File: config.mk
export PLATFORM = asap7
export DESIGN_NAME = ram_arbiter
export DESIGN_NICKNAME = d
export VERILOG_FILES = /design/src/rtl/ram_arb_pkg.sv /design/src/rtl/ram_arb_port.sv /design/src/rtl/ram_arbiter.sv
export SDC_FILE = /design/constraint.sdc
export NUM_CORES = 1
export LEC_CHECK = 0
export BUFFER_PORTS_ARGS = -buffer_cell BUFx2_ASAP7_75t_R
export CAP_MARGIN = 30
export CORE_AREA = 1.5 1.5 16.2 16.4
export CORNER = BC
export CTS_BUF_LIST = BUFx8_ASAP7_75t_R
export DETAILED_ROUTE_END_ITERATION = 8
export DIE_AREA = 0 0 17.7 17.9
export GPL_TIMING_DRIVEN = 0
export PLACE_DENSITY = 0.93
export SLEW_MARGIN = 20
export SYNTH_ARGS = -nofsm -noshare
export SYNTH_HDL_FRONTEND = slang
export SYNTH_SLANG_ARGS = --single-unit
File: constraint.sdc
# times in ps, capacitances in fF
create_clock -name clk -period 340 [get_ports clk]
set_input_delay 17 -clock clk [delete_from_list [all_inputs] [get_ports clk]]
set_output_delay 17 -clock clk [all_outputs]
set_load 2 [all_outputs]
File: src/rtl/ram_arb_pkg.sv
// Shared types for the two-master RAM arbiter: FSM states, master ids,
// and the round-robin owner choice used by the top level.
package ram_arb_pkg;

  typedef enum logic [1:0] {
    IDLE   = 2'd0,
    ACCESS = 2'd1,
    RESP   = 2'd2
  } ArbState;

  localparam logic M0 = 1'b0;
  localparam logic M1 = 1'b1;

  // Lone requester wins; on a tie the master that was not served last wins.
  function automatic logic pick_owner(input logic [1:0] req, input logic last);
    logic who;
    if (req == 2'b11) who = ~last;
    else if (req[M1]) who = M1;
    else              who = M0;
    return who;
  endfunction

endpackage

File: src/rtl/ram_arb_port.sv
// Per-master front end: captures a single-cycle strobe into a request latch,
// holds it pending until the arbiter serves it, and generates rbusy/wbusy.
// A strobe is accepted when nothing is pending, or on the very edge the
// arbiter clears the pending request, so back-to-back requests lose no cycle.
module ram_arb_port
  import ram_arb_pkg::*;
#(
  parameter int AW = 14
) (
  input  logic          clk,
  input  logic          reset,
  input  logic [AW-1:0] i_addr,
  input  logic [31:0]   i_wdata,
  input  logic [3:0]    i_wmask,
  input  logic          i_rstrb,
  input  logic          i_clr,
  output logic          o_pend,
  output logic          o_pend_nxt,
  output logic          o_is_wr,
  output logic [AW-1:0] o_addr,
  output logic [31:0]   o_wdata,
  output logic [3:0]    o_wmask,
  output logic          o_rbusy,
  output logic          o_wbusy
);

  logic          r_pend;
  logic          r_is_wr;
  logic [AW-1:0] r_addr;
  logic [31:0]   r_wdata;
  logic [3:0]    r_wmask;
  logic          w_strobe;
  logic          w_accept;
  logic          w_pend_nxt;

  assign w_strobe   = i_rstrb | (|i_wmask);
  assign w_accept   = w_strobe & (~r_pend | i_clr);
  assign w_pend_nxt = ~reset & (w_accept | (r_pend & ~i_clr));

  // Pending flag and request latch; a strobe while pending is ignored.
  always_ff @(posedge clk) begin
    if (reset) begin
      r_pend  <= 1'b0;
      r_is_wr <= 1'b0;
      r_addr  <= '0;
      r_wdata <= '0;
      r_wmask <= '0;
    end else begin
      r_pend <= w_pend_nxt;
      if (w_accept) begin
        r_is_wr <= |i_wmask;
        r_addr  <= i_addr;
        r_wdata <= i_wdata;
        r_wmask <= i_wmask;
      end
    end
  end

  assign o_pend     = r_pend;
  assign o_pend_nxt = w_pend_nxt;
  assign o_is_wr    = r_is_wr;
  assign o_addr     = r_addr;
  assign o_wdata    = r_wdata;
  assign o_wmask    = r_wmask;
  assign o_rbusy    = r_pend & ~r_is_wr;
  assign o_wbusy    = r_pend & r_is_wr;

endmodule

File: src/rtl/ram_arbiter.sv
// Two-master round-robin arbiter in front of a single-port block RAM
// (M0 = CPU, M1 = UART loader). Optional statistics counters are built
// only when RAM_ARB_STATS_EN is defined; otherwise stat_* are tied to 0.
//
// Master handshake: a master raises m_rstrb or a nonzero m_wmask for exactly
// one cycle; the request is captured on that edge, busy (rbusy for reads,
// wbusy for writes) is high from the next cycle until the access completes,
// and for a read m_rdata is valid in the first cycle busy is low again.
module ram_arbiter
  import ram_arb_pkg::*;
#(
  parameter int AW    = 14,
  parameter int CNT_W = 16
) (
  input  logic             clk,
  input  logic             reset,
  input  logic [AW-1:0]    m_addr  [2],
  input  logic [31:0]      m_wdata [2],
  input  logic [3:0]       m_wmask [2],
  input  logic             m_rstrb [2],
  output logic [31:0]      m_rdata [2],
  output logic             m_rbusy [2],
  output logic             m_wbusy [2],
  output logic [AW-1:0]    ram_addr,
  output logic [31:0]      ram_wdata,
  output logic [3:0]       ram_wmask,
  output logic             ram_en,
  input  logic [31:0]      ram_rdata,
  output logic [CNT_W-1:0] stat_grant [2],
  output logic [CNT_W-1:0] stat_conflict,
  output ArbState          o_dbg_state
);

  ArbState       r_state;
  ArbState       w_state_nxt;
  logic          r_owner;
  logic          w_owner_nxt;
  logic          r_last;
  logic [31:0]   r_rdata [2];

  logic [1:0]    w_pend;
  logic [1:0]    w_pend_nxt;
  logic [1:0]    w_is_wr;
  logic [1:0]    w_clr;
  logic [AW-1:0] w_l_addr  [2];
  logic [31:0]   w_l_wdata [2];
  logic [3:0]    w_l_wmask [2];
  logic          w_access;
  logic          w_resp;

  assign w_access = (r_state == ACCESS) & ~reset;
  assign w_resp   = (r_state == RESP) & ~reset;

  for (genvar g = 0; g < 2; g++) begin : g_port
    assign w_clr[g] = w_access && (r_owner == 1'(g)) && w_pend[g];

    ram_arb_port #(.AW(AW)) u_port (
      .clk        (clk),
      .reset      (reset),
      .i_addr     (m_addr[g]),
      .i_wdata    (m_wdata[g]),
      .i_wmask    (m_wmask[g]),
      .i_rstrb    (m_rstrb[g]),
      .i_clr      (w_clr[g]),
      .o_pend     (w_pend[g]),
      .o_pend_nxt (w_pend_nxt[g]),
      .o_is_wr    (w_is_wr[g]),
      .o_addr     (w_l_addr[g]),
      .o_wdata    (w_l_wdata[g]),
      .o_wmask    (w_l_wmask[g]),
      .o_rbusy    (m_rbusy[g]),
      .o_wbusy    (m_wbusy[g])
    );
  end

  // State, owner and last-served registers.
  always_ff @(posedge clk) begin
    if (reset) begin
      r_state <= IDLE;
      r_owner <= M0;
      r_last  <= M1;
    end else begin
      r_state <= w_state_nxt;
      r_owner <= w_owner_nxt;
      if (r_state == ACCESS) r_last <= r_owner;
    end
  end

  // Next state and owner; decisions look at next-cycle pend so a fresh
  // strobe is served in the following cycle.
  always_comb begin
    w_state_nxt = r_state;
    w_owner_nxt = r_owner;
    case (r_state)
      IDLE: begin
        if (|w_pend_nxt) begin
          w_state_nxt = ACCESS;
          w_owner_nxt = pick_owner(w_pend_nxt, r_last);
        end
      end
      ACCESS: begin
        if (w_is_wr[r_owner]) begin
          if (|w_pend_nxt) begin
            w_state_nxt = ACCESS;
            w_owner_nxt = pick_owner(w_pend_nxt, r_owner);
          end else begin
            w_state_nxt = IDLE;
          end
        end else begin
          w_state_nxt = RESP;
        end
      end
      RESP: begin
        if (|w_pend_nxt) begin
          w_state_nxt = ACCESS;
          w_owner_nxt = pick_owner(w_pend_nxt, r_last);
        end else begin
          w_state_nxt = IDLE;
        end
      end
      default: w_state_nxt = IDLE;
    endcase
  end

  // RAM port mux: driven only during ACCESS, zero otherwise.
  always_comb begin
    ram_en    = w_access;
    ram_addr  = w_access ? w_l_addr[r_owner]  : '0;
    ram_wdata = w_access ? w_l_wdata[r_owner] : '0;
    ram_wmask = w_access ? w_l_wmask[r_owner] : '0;
  end

  // Read data passes through in RESP for the owner, otherwise holds.
  always_comb begin
    for (int i = 0; i < 2; i++) begin
      m_rdata[i] = (w_resp && (r_owner == 1'(i))) ? ram_rdata : r_rdata[i];
    end
  end

  // Hold register behind each m_rdata.
  always_ff @(posedge clk) begin
    for (int i = 0; i < 2; i++) begin
      r_rdata[i] <= reset ? '0 : m_rdata[i];
    end
  end

  assign o_dbg_state = r_state;

`ifdef RAM_ARB_STATS_EN
  logic [CNT_W-1:0] r_grant [2];
  logic [CNT_W-1:0] r_conflict;

  // Saturating grant and conflict counters.
  always_ff @(posedge clk) begin
    if (reset) begin
      r_grant[0] <= '0;
      r_grant[1] <= '0;
      r_conflict <= '0;
    end else begin
      if (w_access && (r_grant[r_owner] != '1)) begin
        r_grant[r_owner] <= r_grant[r_owner] + CNT_W'(1);
      end
      if ((w_pend == 2'b11) && (r_conflict != '1)) begin
        r_conflict <= r_conflict + CNT_W'(1);
      end
    end
  end

  // Counter outputs.
  always_comb begin
    stat_grant[0] = r_grant[0];
    stat_grant[1] = r_grant[1];
    stat_conflict = r_conflict;
  end
`else
  // Statistics disabled: outputs tied low.
  always_comb begin
    stat_grant[0] = '0;
    stat_grant[1] = '0;
    stat_conflict = '0;
  end
`endif

endmodule

File: asap7_excerpts/config.mk
# Excerpt of asap7/config.mk
# The design's config.mk overrides what is set with ?=.
export DONT_USE_CELLS          = *x1p*_ASAP7* *xp*_ASAP7*
export DONT_USE_CELLS          += SDF* ICG*
export MIN_ROUTING_LAYER       ?= M2
export MIN_CLK_ROUTING_LAYER   ?= M4
export MAX_ROUTING_LAYER       ?= M7
File: asap7_excerpts/tech.lef
# Excerpt of asap7/lef/asap7_tech_1x_201209.lef
LAYER M2
  TYPE ROUTING ;
  DIRECTION HORIZONTAL ;
  WIDTH 0.018 ;
  PITCH 0.045 0.036 ;
END M2
LAYER M3
  TYPE ROUTING ;
  DIRECTION VERTICAL ;
  PITCH 0.036 ;
  WIDTH 0.018 ;
END M3
LAYER M4
  TYPE ROUTING ;
  DIRECTION HORIZONTAL ;
  PITCH 0.048 ;
  WIDTH 0.024 ;
END M4
LAYER M5
  TYPE ROUTING ;
  DIRECTION VERTICAL ;
  PITCH 0.048 ;
  WIDTH 0.024 ;
END M5
LAYER M6
  TYPE ROUTING ;
  DIRECTION HORIZONTAL ;
  PITCH 0.064 ;
  WIDTH 0.032 ;
END M6
LAYER M7
  TYPE ROUTING ;
  DIRECTION VERTICAL ;
  PITCH 0.064 ;
  WIDTH 0.032 ;
  TYPE ROUTING ;
  DIRECTION VERTICAL ;
END M7
# Excerpt of asap7/lef/asap7sc7p5t_28_R_1x_220121a.lef
SITE asap7sc7p5t
  CLASS CORE ;
  SIZE 0.054 BY 0.270 ;
END asap7sc7p5t
File: asap7_excerpts/setRC.tcl
# Excerpt of asap7/setRC.tcl
# kohm/um and fF/um, for estimates until the routed wires are extracted.
set_layer_rc -layer M2 -resistance 4.62311E-02 -capacitance 1.84542E-01
set_layer_rc -layer M3 -resistance 3.63251E-02 -capacitance 1.53955E-01
set_layer_rc -layer M4 -resistance 2.03083E-02 -capacitance 1.89434E-01
set_layer_rc -layer M5 -resistance 1.93005E-02 -capacitance 1.71593E-01
set_layer_rc -layer M6 -resistance 1.18619E-02 -capacitance 1.76146E-01
set_layer_rc -layer M7 -resistance 1.25311E-02 -capacitance 1.47030E-01
set_wire_rc -signal -resistance 3.23151E-02 -capacitance 1.73323E-01
set_wire_rc -clock -resistance 5.13971E-02 -capacitance 1.44549E-01
File: asap7_excerpts/cells.lib
/* Excerpt of the cell library that the flow read, with its values unchanged. It holds, for a
   selection of cell families, the type with the most total area after synthesis of the first run.
   Some cells of the worst setup path after synthesis of the first run are included. Delay tables
   are given for some arcs of that path. Units and nominal conditions, the same in each file, are
   given once. Other cells, attributes and tables are omitted. */
/* asap7/lib/NLDM/asap7sc7p5t_INVBUF_RVT_FF_nldm_220122.lib.gz */
library (asap7sc7p5t_INVBUF_RVT_FF_nldm_211120) {
  delay_model : table_lookup;
  capacitive_load_unit (1,ff);
  leakage_power_unit : "1pW";
  time_unit : "1ps";
  voltage_unit : "1V";
  input_threshold_pct_fall : 50;
  input_threshold_pct_rise : 50;
  nom_temperature : 0;
  nom_voltage : 0.77;
  output_threshold_pct_fall : 50;
  output_threshold_pct_rise : 50;
  slew_lower_threshold_pct_fall : 10;
  slew_lower_threshold_pct_rise : 10;
  slew_upper_threshold_pct_fall : 90;
  slew_upper_threshold_pct_rise : 90;
  operating_conditions (PVT_0P77V_0C) {
    process : 1;
    temperature : 0;
    voltage : 0.77;
  }
  lu_table_template (delay_template_7x7_x1) {
    variable_1 : input_net_transition;
    variable_2 : total_output_net_capacitance;
  }
  cell (BUFx2_ASAP7_75t_R) {
    area : 0.0729;
    leakage_power () {
      value : 86.9786;
    }
    pin (Y) {
      direction : output;
      function : "A";
    }
    pin (A) {
      direction : input;
      capacitance : 0.577042;
    }
  }
  cell (BUFx6f_ASAP7_75t_R) {
    area : 0.1458;
    pin (Y) {
      direction : output;
      function : "A";
      timing () {
        related_pin : "A";
        timing_sense : positive_unate;
        timing_type : combinational;
        cell_fall (delay_template_7x7_x1) {
          index_1 ("5, 10, 20, 40, 80, 160, 320");
          index_2 ("2.88, 5.76, 11.52, 23.04, 46.08, 92.16, 184.32");
          values ( \
            "11.6621, 13.293, 16.0337, 20.8956, 30.1405, 48.369, 84.7359", \
            "13.3651, 14.9841, 17.745, 22.5971, 31.841, 50.0699, 86.4332", \
            "16.4406, 18.0847, 20.795, 25.6444, 34.9128, 53.1437, 89.5148", \
            "20.8547, 22.59, 25.426, 30.38, 39.6808, 57.9089, 94.2168", \
            "27.0463, 28.9333, 31.9833, 37.1106, 46.4456, 64.7215, 101.006", \
            "35.7222, 37.8226, 41.1084, 46.4533, 55.8543, 74.0139, 110.301", \
            "48.2373, 50.5824, 54.2681, 60.1279, 69.7688, 87.9994, 124.265" \
          );
        }
      }
    }
    pin (A) {
      direction : input;
      capacitance : 1.33316;
    }
  }
}
/* asap7/lib/NLDM/asap7sc7p5t_OA_RVT_FF_nldm_211120.lib.gz */
library (asap7sc7p5t_OA_RVT_FF_nldm_211120) {
  cell (OA211x2_ASAP7_75t_R) {
    area : 0.11664;
    leakage_power () {
      value : 109.87;
    }
    pin (Y) {
      direction : output;
      function : "(A1 * B * C) + (A2 * B * C)";
    }
    pin (A1) {
      direction : input;
      capacitance : 0.541166;
    }
    pin (A2) {
      direction : input;
      capacitance : 0.570419;
    }
    pin (B) {
      direction : input;
      capacitance : 0.437017;
    }
    pin (C) {
      direction : input;
      capacitance : 0.447261;
    }
  }
}
/* asap7/lib/NLDM/asap7sc7p5t_SIMPLE_RVT_FF_nldm_211120.lib.gz */
library (asap7sc7p5t_SIMPLE_RVT_FF_nldm_250407) {
  lu_table_template (delay_template_7x7) {
    variable_1 : input_net_transition;
    variable_2 : total_output_net_capacitance;
  }
  cell (NAND2x1_ASAP7_75t_R) {
    area : 0.08748;
    cell_leakage_power : 73.0228;
    leakage_power () {
      value : 73.0228;
    }
    pin (Y) {
      direction : output;
      function : "(!A) + (!B)";
    }
    pin (A) {
      direction : input;
      capacitance : 1.07898;
    }
    pin (B) {
      direction : input;
      capacitance : 1.08055;
    }
  }
  cell (OR4x1_ASAP7_75t_R) {
    area : 0.10206;
    pin (Y) {
      direction : output;
      function : "(A) + (B) + (C) + (D)";
      timing () {
        related_pin : "C";
        timing_sense : positive_unate;
        timing_type : combinational;
        cell_fall (delay_template_7x7) {
          index_1 ("5, 10, 20, 40, 80, 160, 320");
          index_2 ("0.72, 1.44, 2.88, 5.76, 11.52, 23.04, 46.08");
          values ( \
            "25.011, 27.8934, 32.5978, 40.5182, 54.6336, 81.568, 134.871", \
            "25.9044, 28.7735, 33.4832, 41.4054, 55.5268, 82.4623, 135.765", \
            "27.6714, 30.5369, 35.2469, 43.1719, 57.2928, 84.2386, 137.544", \
            "30.6466, 33.6204, 38.3894, 46.3987, 60.5524, 87.5018, 140.802", \
            "35.292, 38.3431, 43.2666, 51.441, 65.8672, 92.9728, 146.29", \
            "43.4682, 46.7068, 51.8352, 60.2463, 74.8031, 102.075, 155.58", \
            "58.0273, 61.5575, 67.1063, 75.9418, 90.8791, 118.162, 171.656" \
          );
        }
      }
    }
    pin (A) {
      direction : input;
      capacitance : 0.65693;
    }
    pin (B) {
      direction : input;
      capacitance : 0.613645;
    }
    pin (C) {
      direction : input;
      capacitance : 0.612334;
    }
    pin (D) {
      direction : input;
      capacitance : 0.630443;
    }
  }
}
/* asap7/lib/NLDM/asap7sc7p5t_SEQ_RVT_FF_nldm_220123.lib */
library (asap7sc7p5t_SEQ_RVT_FF_nldm_220123) {
  cell (DFFHQNx1_ASAP7_75t_R) {
    area : 0.2916;
    leakage_power () {
      value : 150.698;
    }
    pin (QN) {
      direction : output;
      function : "IQN";
    }
    pin (CLK) {
      direction : input;
      capacitance : 0.52201;
    }
    pin (D) {
      direction : input;
      capacitance : 0.62135;
    }
    ff (IQN,IQNN) {
      clocked_on : "CLK";
      next_state : "!D";
    }
  }
}
# --- Use of the excerpt's cells after synthesis of the first run ---
synth_cells_by_type:
  columns: ["cell_type", "count", "area_um2"]
  rows:
  - ["DFFHQNx1", 172, 50.155]
  - ["NAND2x1", 216, 18.896]
  - ["OA211x2", 150, 17.496]
  - ["BUFx2", 92, 6.707]
  - ["BUFx6f", 11, 1.604]
  - ["OR4x1", 5, 0.510]
  - ["other types (19)", 236, 21.389]
  - ["total", 882, 116.757]

# --- Slew, load and delay along the worst setup path after synthesis of the first run ---
# Ideal clock, no wire load.
synth_path_start:
  path_kind: "register to register"
  launch_clock_arrival_ps: 0.0
synth_path_arcs:
  columns: ["cell_type", "arc", "edges", "input_slew_ps", "load_fF", "cell_delay_ps", "out_arrival_ps"]
  rows:
  - ["DFFHQNx1", "CLK->QN", "rise->rise", 0.0, 4.44, 45.9, 45.9]
  - ["INVx2", "A->Y", "rise->fall", 34.6, 5.62, 17.0, 62.9]
  - ["OR4x1", "C->Y", "fall->fall", 21.2, 1.33, 30.3, 93.1]
  - ["BUFx6f", "A->Y", "fall->fall", 13.1, 12.93, 19.3, 112.4]
  - ["BUFx6f", "A->Y", "fall->fall", 14.5, 9.94, 18.4, 130.8]
  - ["NAND2x1", "B->Y", "fall->rise", 12.0, 0.64, 8.0, 138.8]
  - ["OA21x2", "B->Y", "rise->rise", 11.0, 3.09, 20.2, 159.0]
  - ["AND2x4", "B->Y", "rise->rise", 13.5, 0.62, 14.4, 173.4]
synth_capture:
  t_arrival_ps: 173.4
  required_time_ps: 325.1
  slack_ps: 151.6

==> metrics.yaml, run 1 <==
grt_pass1_vias: 9821
fin_crit_ps: 254
port_buffers: 255
routabilityCongestion: 0.547
dp_hpwl_um: 2300
area_growth_pct: 39.1
antenna_left: 0
dr.pass1.iters: 4
cts_buffers: 17
wire_per_inst_um: 2.24
die_x_um: 17.7
routed_wl_um: 3480
diodes: 0
cts_max_path_buffers: 2
netlist_area_um2: 117
clock_sinks: 172
synthesis.instances: 882
drc: 0
async_reset_ff_share_pct: 0
slew_headroom_pct: 85.0
grt_max_degree: 17
setup_tns_ps: 0
postCtsResizedCells: 0
power.density_nw_per_um2: 15800
grt_util_all_layers_pct: 12.7
fin_total_pwr_mw: 2.56
die_y_um: 17.9
cts-root-buf: "BUFx8"
coreArea_um2: 214
dieArea_um2: 317
vias_per_cell: 6.72
finalMaxSlewViolations: 0
synth.avg_cell_area_um2: 0.132
status: "finished, final reports clean"
cap_violations: 0
fin_crit_sh_pct: 74.8
grt_pass1_wl_um: 5210
global_route.overflow_total: 0
finalNetCount: 1569
vias: 10432
initial_core_util_pct: 54.5
fmax_mhz: 3930
tightest_slew_ps: 48.1
worstPathRequired_ps: 323
fillerInstances: 845
grt_setup_unrepaired: "false"
cp_max_fo: 10
setup_viol: 0
critPathCaptureType: "output pin"
finalClockSkew_ps: 3.22
critPathKind: "reg2out"
postCtsSetupBuffers: 0
drive_gt1_share_pct: 64.4
synth.yosys.seq_area_share_pct: 43.0
hp-class: "in2reg"
drt-initial-drc-count: 219
clk_pin_slew_ps: 15
htree_levels: 4
final_hold_viol_count: 0
peakVddDrop_mv: 5.75
ys_types: 25
ys_ff_latch: 172
worstPathArrival_ps: 237
p_leak_nw: 108
rows: 54
ys.flop_type: "DFFHQNx1"
yosys_warnings: 1
tritoncts: "done"
clk_latency_ps: 48
startpoint_type: "flip-flop"
ioPinCount: 305
cells in the final DEF, fill, tap and decap left out, drive strengths merged:
master   instances
AND2            68
AND3             2
AO21             3
AO211            1
AO22             2
AO31             1
AO33             1
AOI21            3
BUF            627
CKINVDC          3
DFFHQN         172
INV             68
NAND2          216
NOR2             6
OA21            67
OA211          150
OAI21            2
OR4              5
TIELO           48
cell usage after synthesis, types with 2 or more instances:
cell / instances / area, um2
AND2x2: 60 / 5.25
BUFx3: 14 / 1.22
AND2x4: 8 / 1.17
OR4x1: 5 / 0.510
OA21x2: 67 / 6.84
OA211x2: 150 / 17.5
BUFx2: 92 / 6.71
OAI21x1: 2 / 0.233
INVx1: 56 / 2.45
DFFHQNx1: 172 / 50.2
NOR2x1: 6 / 0.525
BUFx12f: 7 / 1.84
NAND2x1: 216 / 18.9
AND3x1: 2 / 0.175
BUFx6f: 11 / 1.60
AO21x1: 2 / 0.175
AOI21x1: 3 / 0.350
AO22x1: 2 / 0.262
worst max-delay path, cell delays in order, from the launching register on:
cell	delay, ps
DFFHQNx1	52
INVx2	16
OR4x1	31
BUFx6f	18
BUFx6f	19
NAND2x1	10
OA21x2	19
BUFx2	16
per-stage QoR:
step	std cells	utilization (%)	hold WS (ps)	area (um2)	setup slack [ps]
floorplan	929	-	23.5	119	152
global placement	1292	65.6	34.4	141	144
detailed placement	1292	65.6	35.1	141	141
CTS	1542	75.5	0.0833	162	85.9
global route	1553	75.9	0.146	162	77.5
finish	1553	75.9	2.06	162	85.7
path summary, 6_finish.rpt:
check	from	end	slack, ps	cells after the start
max	o_dbg_state[0]$_SDFFE_PP0P_	m_rdata[28]	86	7
min	m_wdata[47]	g_port[0].u_port.o_wdata[15]$_SDFFE_PP0P_	2	3
max reg2reg	r_owner$_SDFFE_PP0P_	g_port[0].u_port.o_addr[3]$_SDFFE_PP0P_	142	7
min reg2reg	r_last$_SDFFE_PP1P_	r_last$_SDFFE_PP1P_	46	2
flip-flops by register name, indices dropped and copies added, names as in the netlist:
register / flops
r_last: 1
g_port.u_port.o_addr: 28
r_owner: 1
g_port.u_port.o_is_wr: 2
g_port.u_port.o_wdata: 64
o_dbg_state: 2
g_port.u_port.o_pend: 2
r_rdata: 64
g_port.u_port.o_wmask: 8
final cells by class:
type | count | area, um2 | area share, %
Tap cell | 108 | 3.15 | 1.94
Buffer | 124 | 11.4 | 7.00
Inverter | 58 | 2.60 | 1.60
Multi-Input combinational cell | 527 | 52.6 | 32.4
Clock inverter | 13 | 1.98 | 1.22
Tie cell | 48 | 2.10 | 1.29
Timing Repair Buffer | 485 | 35.4 | 21.8
Clock buffer | 18 | 3.15 | 1.94
Sequential cell | 172 | 50.2 | 30.9
metal layers:
metal  wire length, um  vias to the layer above  track usage, %  share of wire [%]
M5                 216                        2            4.81                6.2
M2                1100                     5353            25.6                 32
M6                   0                        2               0                  0
M1                   -                     3926               -                  -
M3                1680                      948            26.3                 48
M7                   0                        -               0                  0
M4                 482                      201            5.11                 14
report_power, final:
group | leakage (nW) | switching (mW) | internal [mW]
logic | 76.4 | 0.504 | 0.500
clock network | 3.82 | 0.317 | 0.269
registers | 27.8 | 0.0687 | 0.906
cells by family (layout without fill, tap and decap cells):
logic type,after synthesis,after routing,share of synthesized area (%)
AOI/OAI and AO/OA,230,230,22.3
and+or+nand+nor,297,297,22.7
other,1,48,0.0375
DFF,172,172,43.0
buffers and inverters,182,698,12.0
repair_timing:
item / CTS / global route
endpoints found under the setup margin: 0 / 0
hold endpoints to repair: 167 / 11
hold buffers: 219 / 11
Note: power is estimated with default switching activity, not from simulation.
==> run 2: changes to the inputs <==
--- a/config.mk
+++ b/config.mk
@@ -7,13 +7,13 @@
 export LEC_CHECK = 0
 export BUFFER_PORTS_ARGS = -buffer_cell BUFx2_ASAP7_75t_R
 export CAP_MARGIN = 30
-export CORE_AREA = 1.5 1.5 16.2 16.4
+export CORE_AREA = 1.5 1.5 17.2 17.4
 export CORNER = BC
 export CTS_BUF_LIST = BUFx8_ASAP7_75t_R
 export DETAILED_ROUTE_END_ITERATION = 8
-export DIE_AREA = 0 0 17.7 17.9
+export DIE_AREA = 0 0 18.7 18.9
 export GPL_TIMING_DRIVEN = 0
-export PLACE_DENSITY = 0.93
+export PLACE_DENSITY = 0.87
 export SLEW_MARGIN = 20
 export SYNTH_ARGS = -nofsm -noshare
 export SYNTH_HDL_FRONTEND = slang
==> constraint.sdc (replaced) <==
# times in ps, capacitances in fF
create_clock -name clk -period 230 [get_ports clk]
set_input_delay 11.5 -clock clk [delete_from_list [all_inputs] [get_ports clk]]
set_output_delay 11.5 -clock clk [all_outputs]
set_load 2 [all_outputs]
==> metrics.yaml, run 2 (synthesis gave the netlist of run 1 again) <==
status: "finished, violations left"
violations: "negative setup slack"
dieArea_um2: 353  # +12%
initial_core_util_pct: 47.6  # -6.9 points
antenna_left: 0  # unchanged
drive_gt1_share_pct: 65.6  # +1.1 points
cp_slowest_cell: "DFFHQNx2"
cts_max_path_buffers: 2  # unchanged
mostFrequentLayoutCells: "BUFx2, NAND2x1, DFFHQNx1"
port_buffers: 255  # unchanged
clock_sinks: 172  # unchanged
fmax_mhz: 4260
fin_crit_sh_pct: 102
cpLargestDelayFamily: "buffers and inverters"
finalNetCount: 1598  # +1.8%
grt_max_degree: 18  # +1
peakVddDrop_mv: 7.43  # +29%
rows: 58  # +7.4%
crit_buf_inv: 4  # unchanged
startpoint_type: "flip-flop"
area_growth_pct: 43.9
critPathKind: "reg2out"
clk_pin_slew_ps: 16  # +2 ps
wire_per_inst_um: 2.14  # -4.4%
grt_util_all_layers_pct: 11.1  # -1.5 points
fin_total_pwr_mw: 3.91  # +52%
fillerInstances: 1079  # +28%
fin_crit_ps: 235
routed_wl_um: 3410  # -2.1%
die_y_um: 18.9  # +5.6%
coreArea_um2: 245  # +15%
grt_pass1_vias: 9754  # -0.68%
power.density_nw_per_um2: 23300  # +47%
grt_setup_unrepaired: "true"
placed_area_um2: 141  # +0.17%
slew_headroom_pct: 85.0  # about the same
final_common_cell: "BUFx2"
grt_pass1_wl_um: 5050  # -3.0%
global_route.overflow_total: 0  # unchanged
p_leak_nw: 116  # +7.0%
worstPathRequired_ps: 219  # -105 ps
dr.pass1.iters: 4  # unchanged
htree_levels: 4  # unchanged
tritoncts: "done"
fin_ws_ps: -4.55  # -90.2 ps
setup_tns_ps: -51.4  # -51.4 ps
die_x_um: 18.7  # +5.6%
dp_hpwl_um: 2330  # +0.98%
vias: 10359  # -0.70%
place_inst: 1300  # +0.62%
cp_max_fo: 10  # unchanged
clk_latency_ps: 49  # about the same
path_cells: "INVx3 -> OR4x1 -> BUFx6f -> BUFx12f -> NAND2x1 -> OA21x2 -> BUFx2"
final_hold_viol_count: 0  # unchanged
hp-class: "in2reg"
worstPathArrival_ps: 223  # -14 ps
critPathCaptureType: "output pin"
cap_violations: 0  # unchanged
layout.cells.non_filler: 1591  # +2.4%
finalClockSkew_ps: 3.21  # -0.0141 ps
drc: 0  # unchanged
dp_slack_ps: 33.0  # -108 ps
cts-root-buf: "BUFx8"
diodes: 0  # unchanged
setup_viol: 28  # +28
routabilityCongestion: 0.544  # -0.55%
tightest_slew_ps: 47.9  # -0.262 ps
drt-initial-drc-count: 192  # -12%
vias_per_cell: 6.51  # -3.1%
finalInstanceArea_um2: 168  # +3.5%
finalMaxSlewViolations: 0  # unchanged
cts_buffers: 17  # unchanged
ioPinCount: 305  # unchanged
slowest_delay_ps: 46  # -5 ps
-- run 2: cell count changes in the layout (fill, tap and decap cells not counted), moves of 2 or more --
cell	before	now
BUFx12f	7	11
BUFx2	577	527
BUFx3	14	78
BUFx4f	0	2
BUFx6f	11	20
CKINVDCx6p67	2	5
NAND2x1	216	212
NAND2x2	0	4
-- run 2: report_power, final --
group / total, mW / internal [mW] / switching (mW) / leakage [nW]
logic: 1.58 / 0.828 / 0.757 / 83.9
registers: 1.44 / 1.34 / 0.0983 / 27.8
clock network: 0.887 / 0.390 / 0.497 / 3.90
total: 3.91 / 2.56 / 1.35 / 116
-- run 2: final cells by class --
| class | instances | area (um2) | share of cell area (%) |
|---|---|---|---|
| multi-input cells | 527 | 52.8 | 31.4 |
| flip-flops and latches | 172 | 50.2 | 29.9 |
| repair buffers | 514 | 39.3 | 23.4 |
| plain buffers | 124 | 12.0 | 7.15 |
| well taps | 116 | 3.38 | 2.01 |
| clock buffers | 17 | 2.97 | 1.77 |
| clock inverters | 15 | 2.70 | 1.60 |
| inverters | 58 | 2.62 | 1.56 |
| tie cells | 48 | 2.10 | 1.25 |
-- run 2: what timing repair did --
action | in CTS | in global routing
pin swaps | 0 | 2
setup buffers | 9 | 7
endpoints found under the setup margin | 112 | 83
endpoints found under the hold margin | 168 | 3
resized for setup | 68 | 21
hold buffers | 238 | 3
gates cloned | 1 | 1
-- run 2: through the flow --
step,hold slack (ps),util [%]
2_1_floorplan,18.0,-
3_3_place_gp,29.3,57.4
3_5_place_dp,30.1,57.4
4_1_cts,0.745,67.8
5_1_grt,0.623,68.5
6_report,3.19,68.5
-- run 2: final timing paths --
path / endpoint / cells past startpoint / startpoint / slack, ps
hold / removal: r_rdata[0][49]$_SDFF_PP0_ / 4 / ram_rdata[17] / 3
hold reg to reg: r_last$_SDFFE_PP1P_ / 2 / r_last$_SDFFE_PP1P_ / 46
setup reg to reg: g_port[1].u_port.o_wdata[9]$_SDFFE_PP0P_ / 9 / r_owner$_SDFFE_PP0P_ / 17
setup / recovery: m_rdata[14] / 7 / o_dbg_state[0]$_SDFFE_PP0P_ / -5
-- run 2: worst min-delay path, delay by kind of cell --
kind / cells / cell delay (ps)
AOI/OAI and AO/OA: 1 / 17
and+or+nand+nor: 1 / 13
buffers and inverters: 2 / 24
-- run 2: routing by layer --
| layer | global-route usage (%) | routed length [um] |
|---|---|---|
| M7 | 0 | 0 |
| M5 | 4.09 | 192 |
| M4 | 4.53 | 403 |
| M3 | 23.4 | 1690 |
| M2 | 22.3 | 1130 |
| M6 | 0 | 0 |
==> run 3: changes to the inputs <==
--- a/config.mk
+++ b/config.mk
@@ -5,13 +5,14 @@
 export SDC_FILE = /design/constraint.sdc
 export NUM_CORES = 1
 export LEC_CHECK = 0
+export ABC_AREA = 1
 export BUFFER_PORTS_ARGS = -buffer_cell BUFx2_ASAP7_75t_R
 export CAP_MARGIN = 30
-export CORE_AREA = 1.5 1.5 17.2 17.4
+export CORE_AREA = 1.5 1.5 17 17.2
 export CORNER = BC
 export CTS_BUF_LIST = BUFx8_ASAP7_75t_R
 export DETAILED_ROUTE_END_ITERATION = 8
-export DIE_AREA = 0 0 18.7 18.9
+export DIE_AREA = 0 0 18.5 18.7
 export GPL_TIMING_DRIVEN = 0
 export PLACE_DENSITY = 0.87
 export SLEW_MARGIN = 20
==> metrics.yaml, run 3 <==
status: "finished, violations left"
violations: "negative setup slack"
worstPathRequired_ps: 219  # about the same
yosys_warnings: 1  # unchanged
cap_violations: 0  # unchanged
reg2regPathDepth: 11  # +2
drc: 0  # unchanged
final_common_cell: "BUFx2"
cts-root-buf: "BUFx8"
vias: 10830  # +4.5%
die_x_um: 18.5  # -1.1%
antenna_left: 0  # unchanged
dp_hpwl_um: 2170  # -6.6%
finalClockSkew_ps: 4.06  # +0.852 ps
synth.yosys.seq_area_share_pct: 44.6  # +1.6 points
yosys.area.top_type: "DFFHQNx1"
port_buffers: 255  # unchanged
tritoncts: "done"
power.density_nw_per_um2: 16800  # -28%
setup_viol: 63  # +130%
synth_compound_area_share_pct: 32.9  # +11 points
dr.pass1.iters: 4  # unchanged
dieArea_um2: 346  # -2.1%
worstPathArrival_ps: 222  # about the same
diodes: 0  # unchanged
htree_levels: 4  # unchanged
min_to: "g_port[1].u_port.o_pend$_SDFF_PP0_"
grt_pass1_vias: 9436  # -3.3%
ioPinCount: 305  # unchanged
fin_ws_ps: -3.90  # +0.650 ps
async_reset_ff_share_pct: 0  # unchanged
holdPathStages: 4  # unchanged
synthesis.instances: 789  # -11%
synth.avg_cell_area_um2: 0.143  # +7.8%
placed_area_um2: 137  # -3.0%
finalInstanceArea_um2: 174  # +3.8%
final_hold_viol_count: 0  # unchanged
synth_comb_area_leader: "compound AO/OA/AOI/OAI gates"
drive_gt1_share_pct: 68.9  # +3.4 points
coreArea_um2: 238  # -3.1%
register_area_um2: 50.2  # unchanged
rr_startpoint: "o_dbg_state[0]$_SDFFE_PP0P_"
cts_buffers: 17  # unchanged
place_inst: 1205  # -7.3%
finalNetCount: 1606  # +0.50%
grt_max_degree: 19  # +1
setup_tns_ps: -68.7  # -17.3 ps
clk_pin_slew_ps: 15  # about the same
ys_top_cells_by_count: "DFFHQNx1, OA21x2, AOI21x1, BUFx2"
drt-initial-drc-count: 243  # +27%
fin_crit_ps: 234  # -0.650 ps
vias_per_cell: 6.78  # +4.2%
multiInputGateArea_um2: 52.7  # -0.33%
layout.cells.non_filler: 1597  # +0.38%
slew_headroom_pct: 82.5  # -2.5 points
area_growth_pct: 55.0
finalMaxSlewViolations: 0  # unchanged
fillerInstances: 929  # -14%
die_y_um: 18.7  # -1.1%
clk_latency_ps: 49  # about the same
p_leak_nw: 115  # about the same
synth_most_common_cell: "DFFHQNx1"
tightest_slew_ps: 56.0  # +8.10 ps
hp-start: "m_rstrb[0]"
clock_sinks: 172  # unchanged
routed_wl_um: 4070  # +19%
critPathKind: "reg2out"
global_route.overflow_total: 0  # unchanged
ys.flop_type: "DFFHQNx1"
synthSimpleGateAreaFrac_pct: 13.1  # -9.6 points
startpoint_type: "flip-flop"
grt_pass1_wl_um: 5150  # +2.0%
ys_types: 24  # -4.0%
grt_util_all_layers_pct: 11.8  # +0.69 points
cts_max_path_buffers: 2  # unchanged
reg2reg_slack_ps: -2  # -20 ps
synth-adder-area-share_pct: 0  # unchanged
peakVddDrop_mv: 8.32  # +12%
grt_setup_unrepaired: "true"
critPathCaptureType: "output pin"
initial_core_util_pct: 47.4  # -0.26 points
synth_top_cell_area_share_pct: 44.6  # +1.6 points
worstReg2RegEnd: "g_port[1].u_port.o_wdata[22]$_SDFFE_PP0P_"
synthXorXnorAreaFrac_pct: 0  # unchanged
routabilityCongestion: 0.544  # about the same
cp_max_fo: 5  # -5
fmax_mhz: 4280  # +0.28%
yosys-top-cells-area: "DFFHQNx1, OA21x2, AOI21x1"
ys_ff_latch: 172  # unchanged
hp-class: "in2reg"
mostFrequentLayoutCells: "BUFx2, DFFHQNx1, OA21x2"
rows: 57  # -1.7%
netlist_area_um2: 113  # -3.6%
fin_crit_sh_pct: 102  # -0.28 points
wire_per_inst_um: 2.55  # +19%
[run 3: repair_timing]
| item | CTS | global route |
|---|---|---|
| setup buffers | 11 | 16 |
| pin swaps | 1 | 6 |
| setup endpoints to repair | 111 | 121 |
| hold buffers | 251 | 67 |
| cloned | 2 | 13 |
| endpoints found under the hold margin | 164 | 73 |
| resized for setup | 51 | 128 |
[run 3: through the flow]
step           hold slack, ps  setup slack [ps]  util, %  total power, mW
2_1_floorplan            17.1              36.6        -             1.67
3_3_place_gp             27.4              22.7     57.4             1.79
3_5_place_dp             28.2              20.4     57.4             1.80
4_1_cts                 -23.2             -5.02     68.6             2.79
5_1_grt                0.0822             -11.2     73.4             2.97
6_report                0.361             -3.90     73.4             2.93
[run 3: cells by family after synthesis]
| kind of cell | after synthesis |
|---|---|
| other | 1 |
| buffers and inverters | 126 |
| AOI/OAI and AO/OA | 327 |
| and+or+nand+nor | 163 |
| DFF | 172 |
[run 3: how the worst max path moves through the flow]
stage | start | endpoint | slack, ps | cells past startpoint
after floorplan | o_dbg_state[0]$_SDFFE_PP0P_ | g_port[1].u_port.o_wdata[10]$_SDFFE_PP0P_ | 37 | 9
after global placement | o_dbg_state[0]$_SDFFE_PP0P_ | g_port[1].u_port.o_wdata[10]$_SDFFE_PP0P_ | 23 | 9
after detailed placement | o_dbg_state[0]$_SDFFE_PP0P_ | g_port[1].u_port.o_wdata[10]$_SDFFE_PP0P_ | 20 | 9
after CTS | o_dbg_state[1]$_SDFFE_PP0P_ | m_rdata[37] | -5 | 8
after global routing | o_dbg_state[1]$_SDFFE_PP0P_ | m_rdata[4] | -11 | 6
final | o_dbg_state[0]$_SDFFE_PP0P_ | ram_wdata[8] | -4 | 8
[run 3: layout make-up]
cell class	instances	share of cell area, %
Clock inverter	15	1.70
Inverter	11	0.401
Tie cell	48	1.20
Clock buffer	17	1.71
Timing Repair inverter	2	0.0836
Sequential cell	172	28.8
Tap cell	114	1.91
Timing Repair Buffer	613	27.2
Buffer	115	6.81
Multi-Input combinational cell	490	30.2
[run 3: routing by layer]
layer / vias to the layer above / track usage, % / part of all wire, % / wire, um
M1: 3945 / - / - / -
M2: 5523 / 22.5 / 28 / 1150
M3: 1068 / 25.7 / 52 / 2110
M4: 294 / 5.12 / 13 / 541
M5: 0 / 4.22 / 6.6 / 268
M6: 0 / 0 / 0 / 0
M7: - / 0 / 0 / 0
[run 3: critical path, stage by stage (launching register included)]
cell	delay, ps
DFFHQNx2	51
INVx3	11
NAND2x2	9
BUFx6f	15
NOR3x2	17
INVx5	15
BUFx6f	19
OAI22x1	14
BUFx3	18
[run 3: where the power goes]
part	internal, mW	switching, mW	leakage, nW
Sequential	1.21	0.0752	27.8
Clock	0.396	0.530	4.08
Combinational	0.392	0.320	83.6
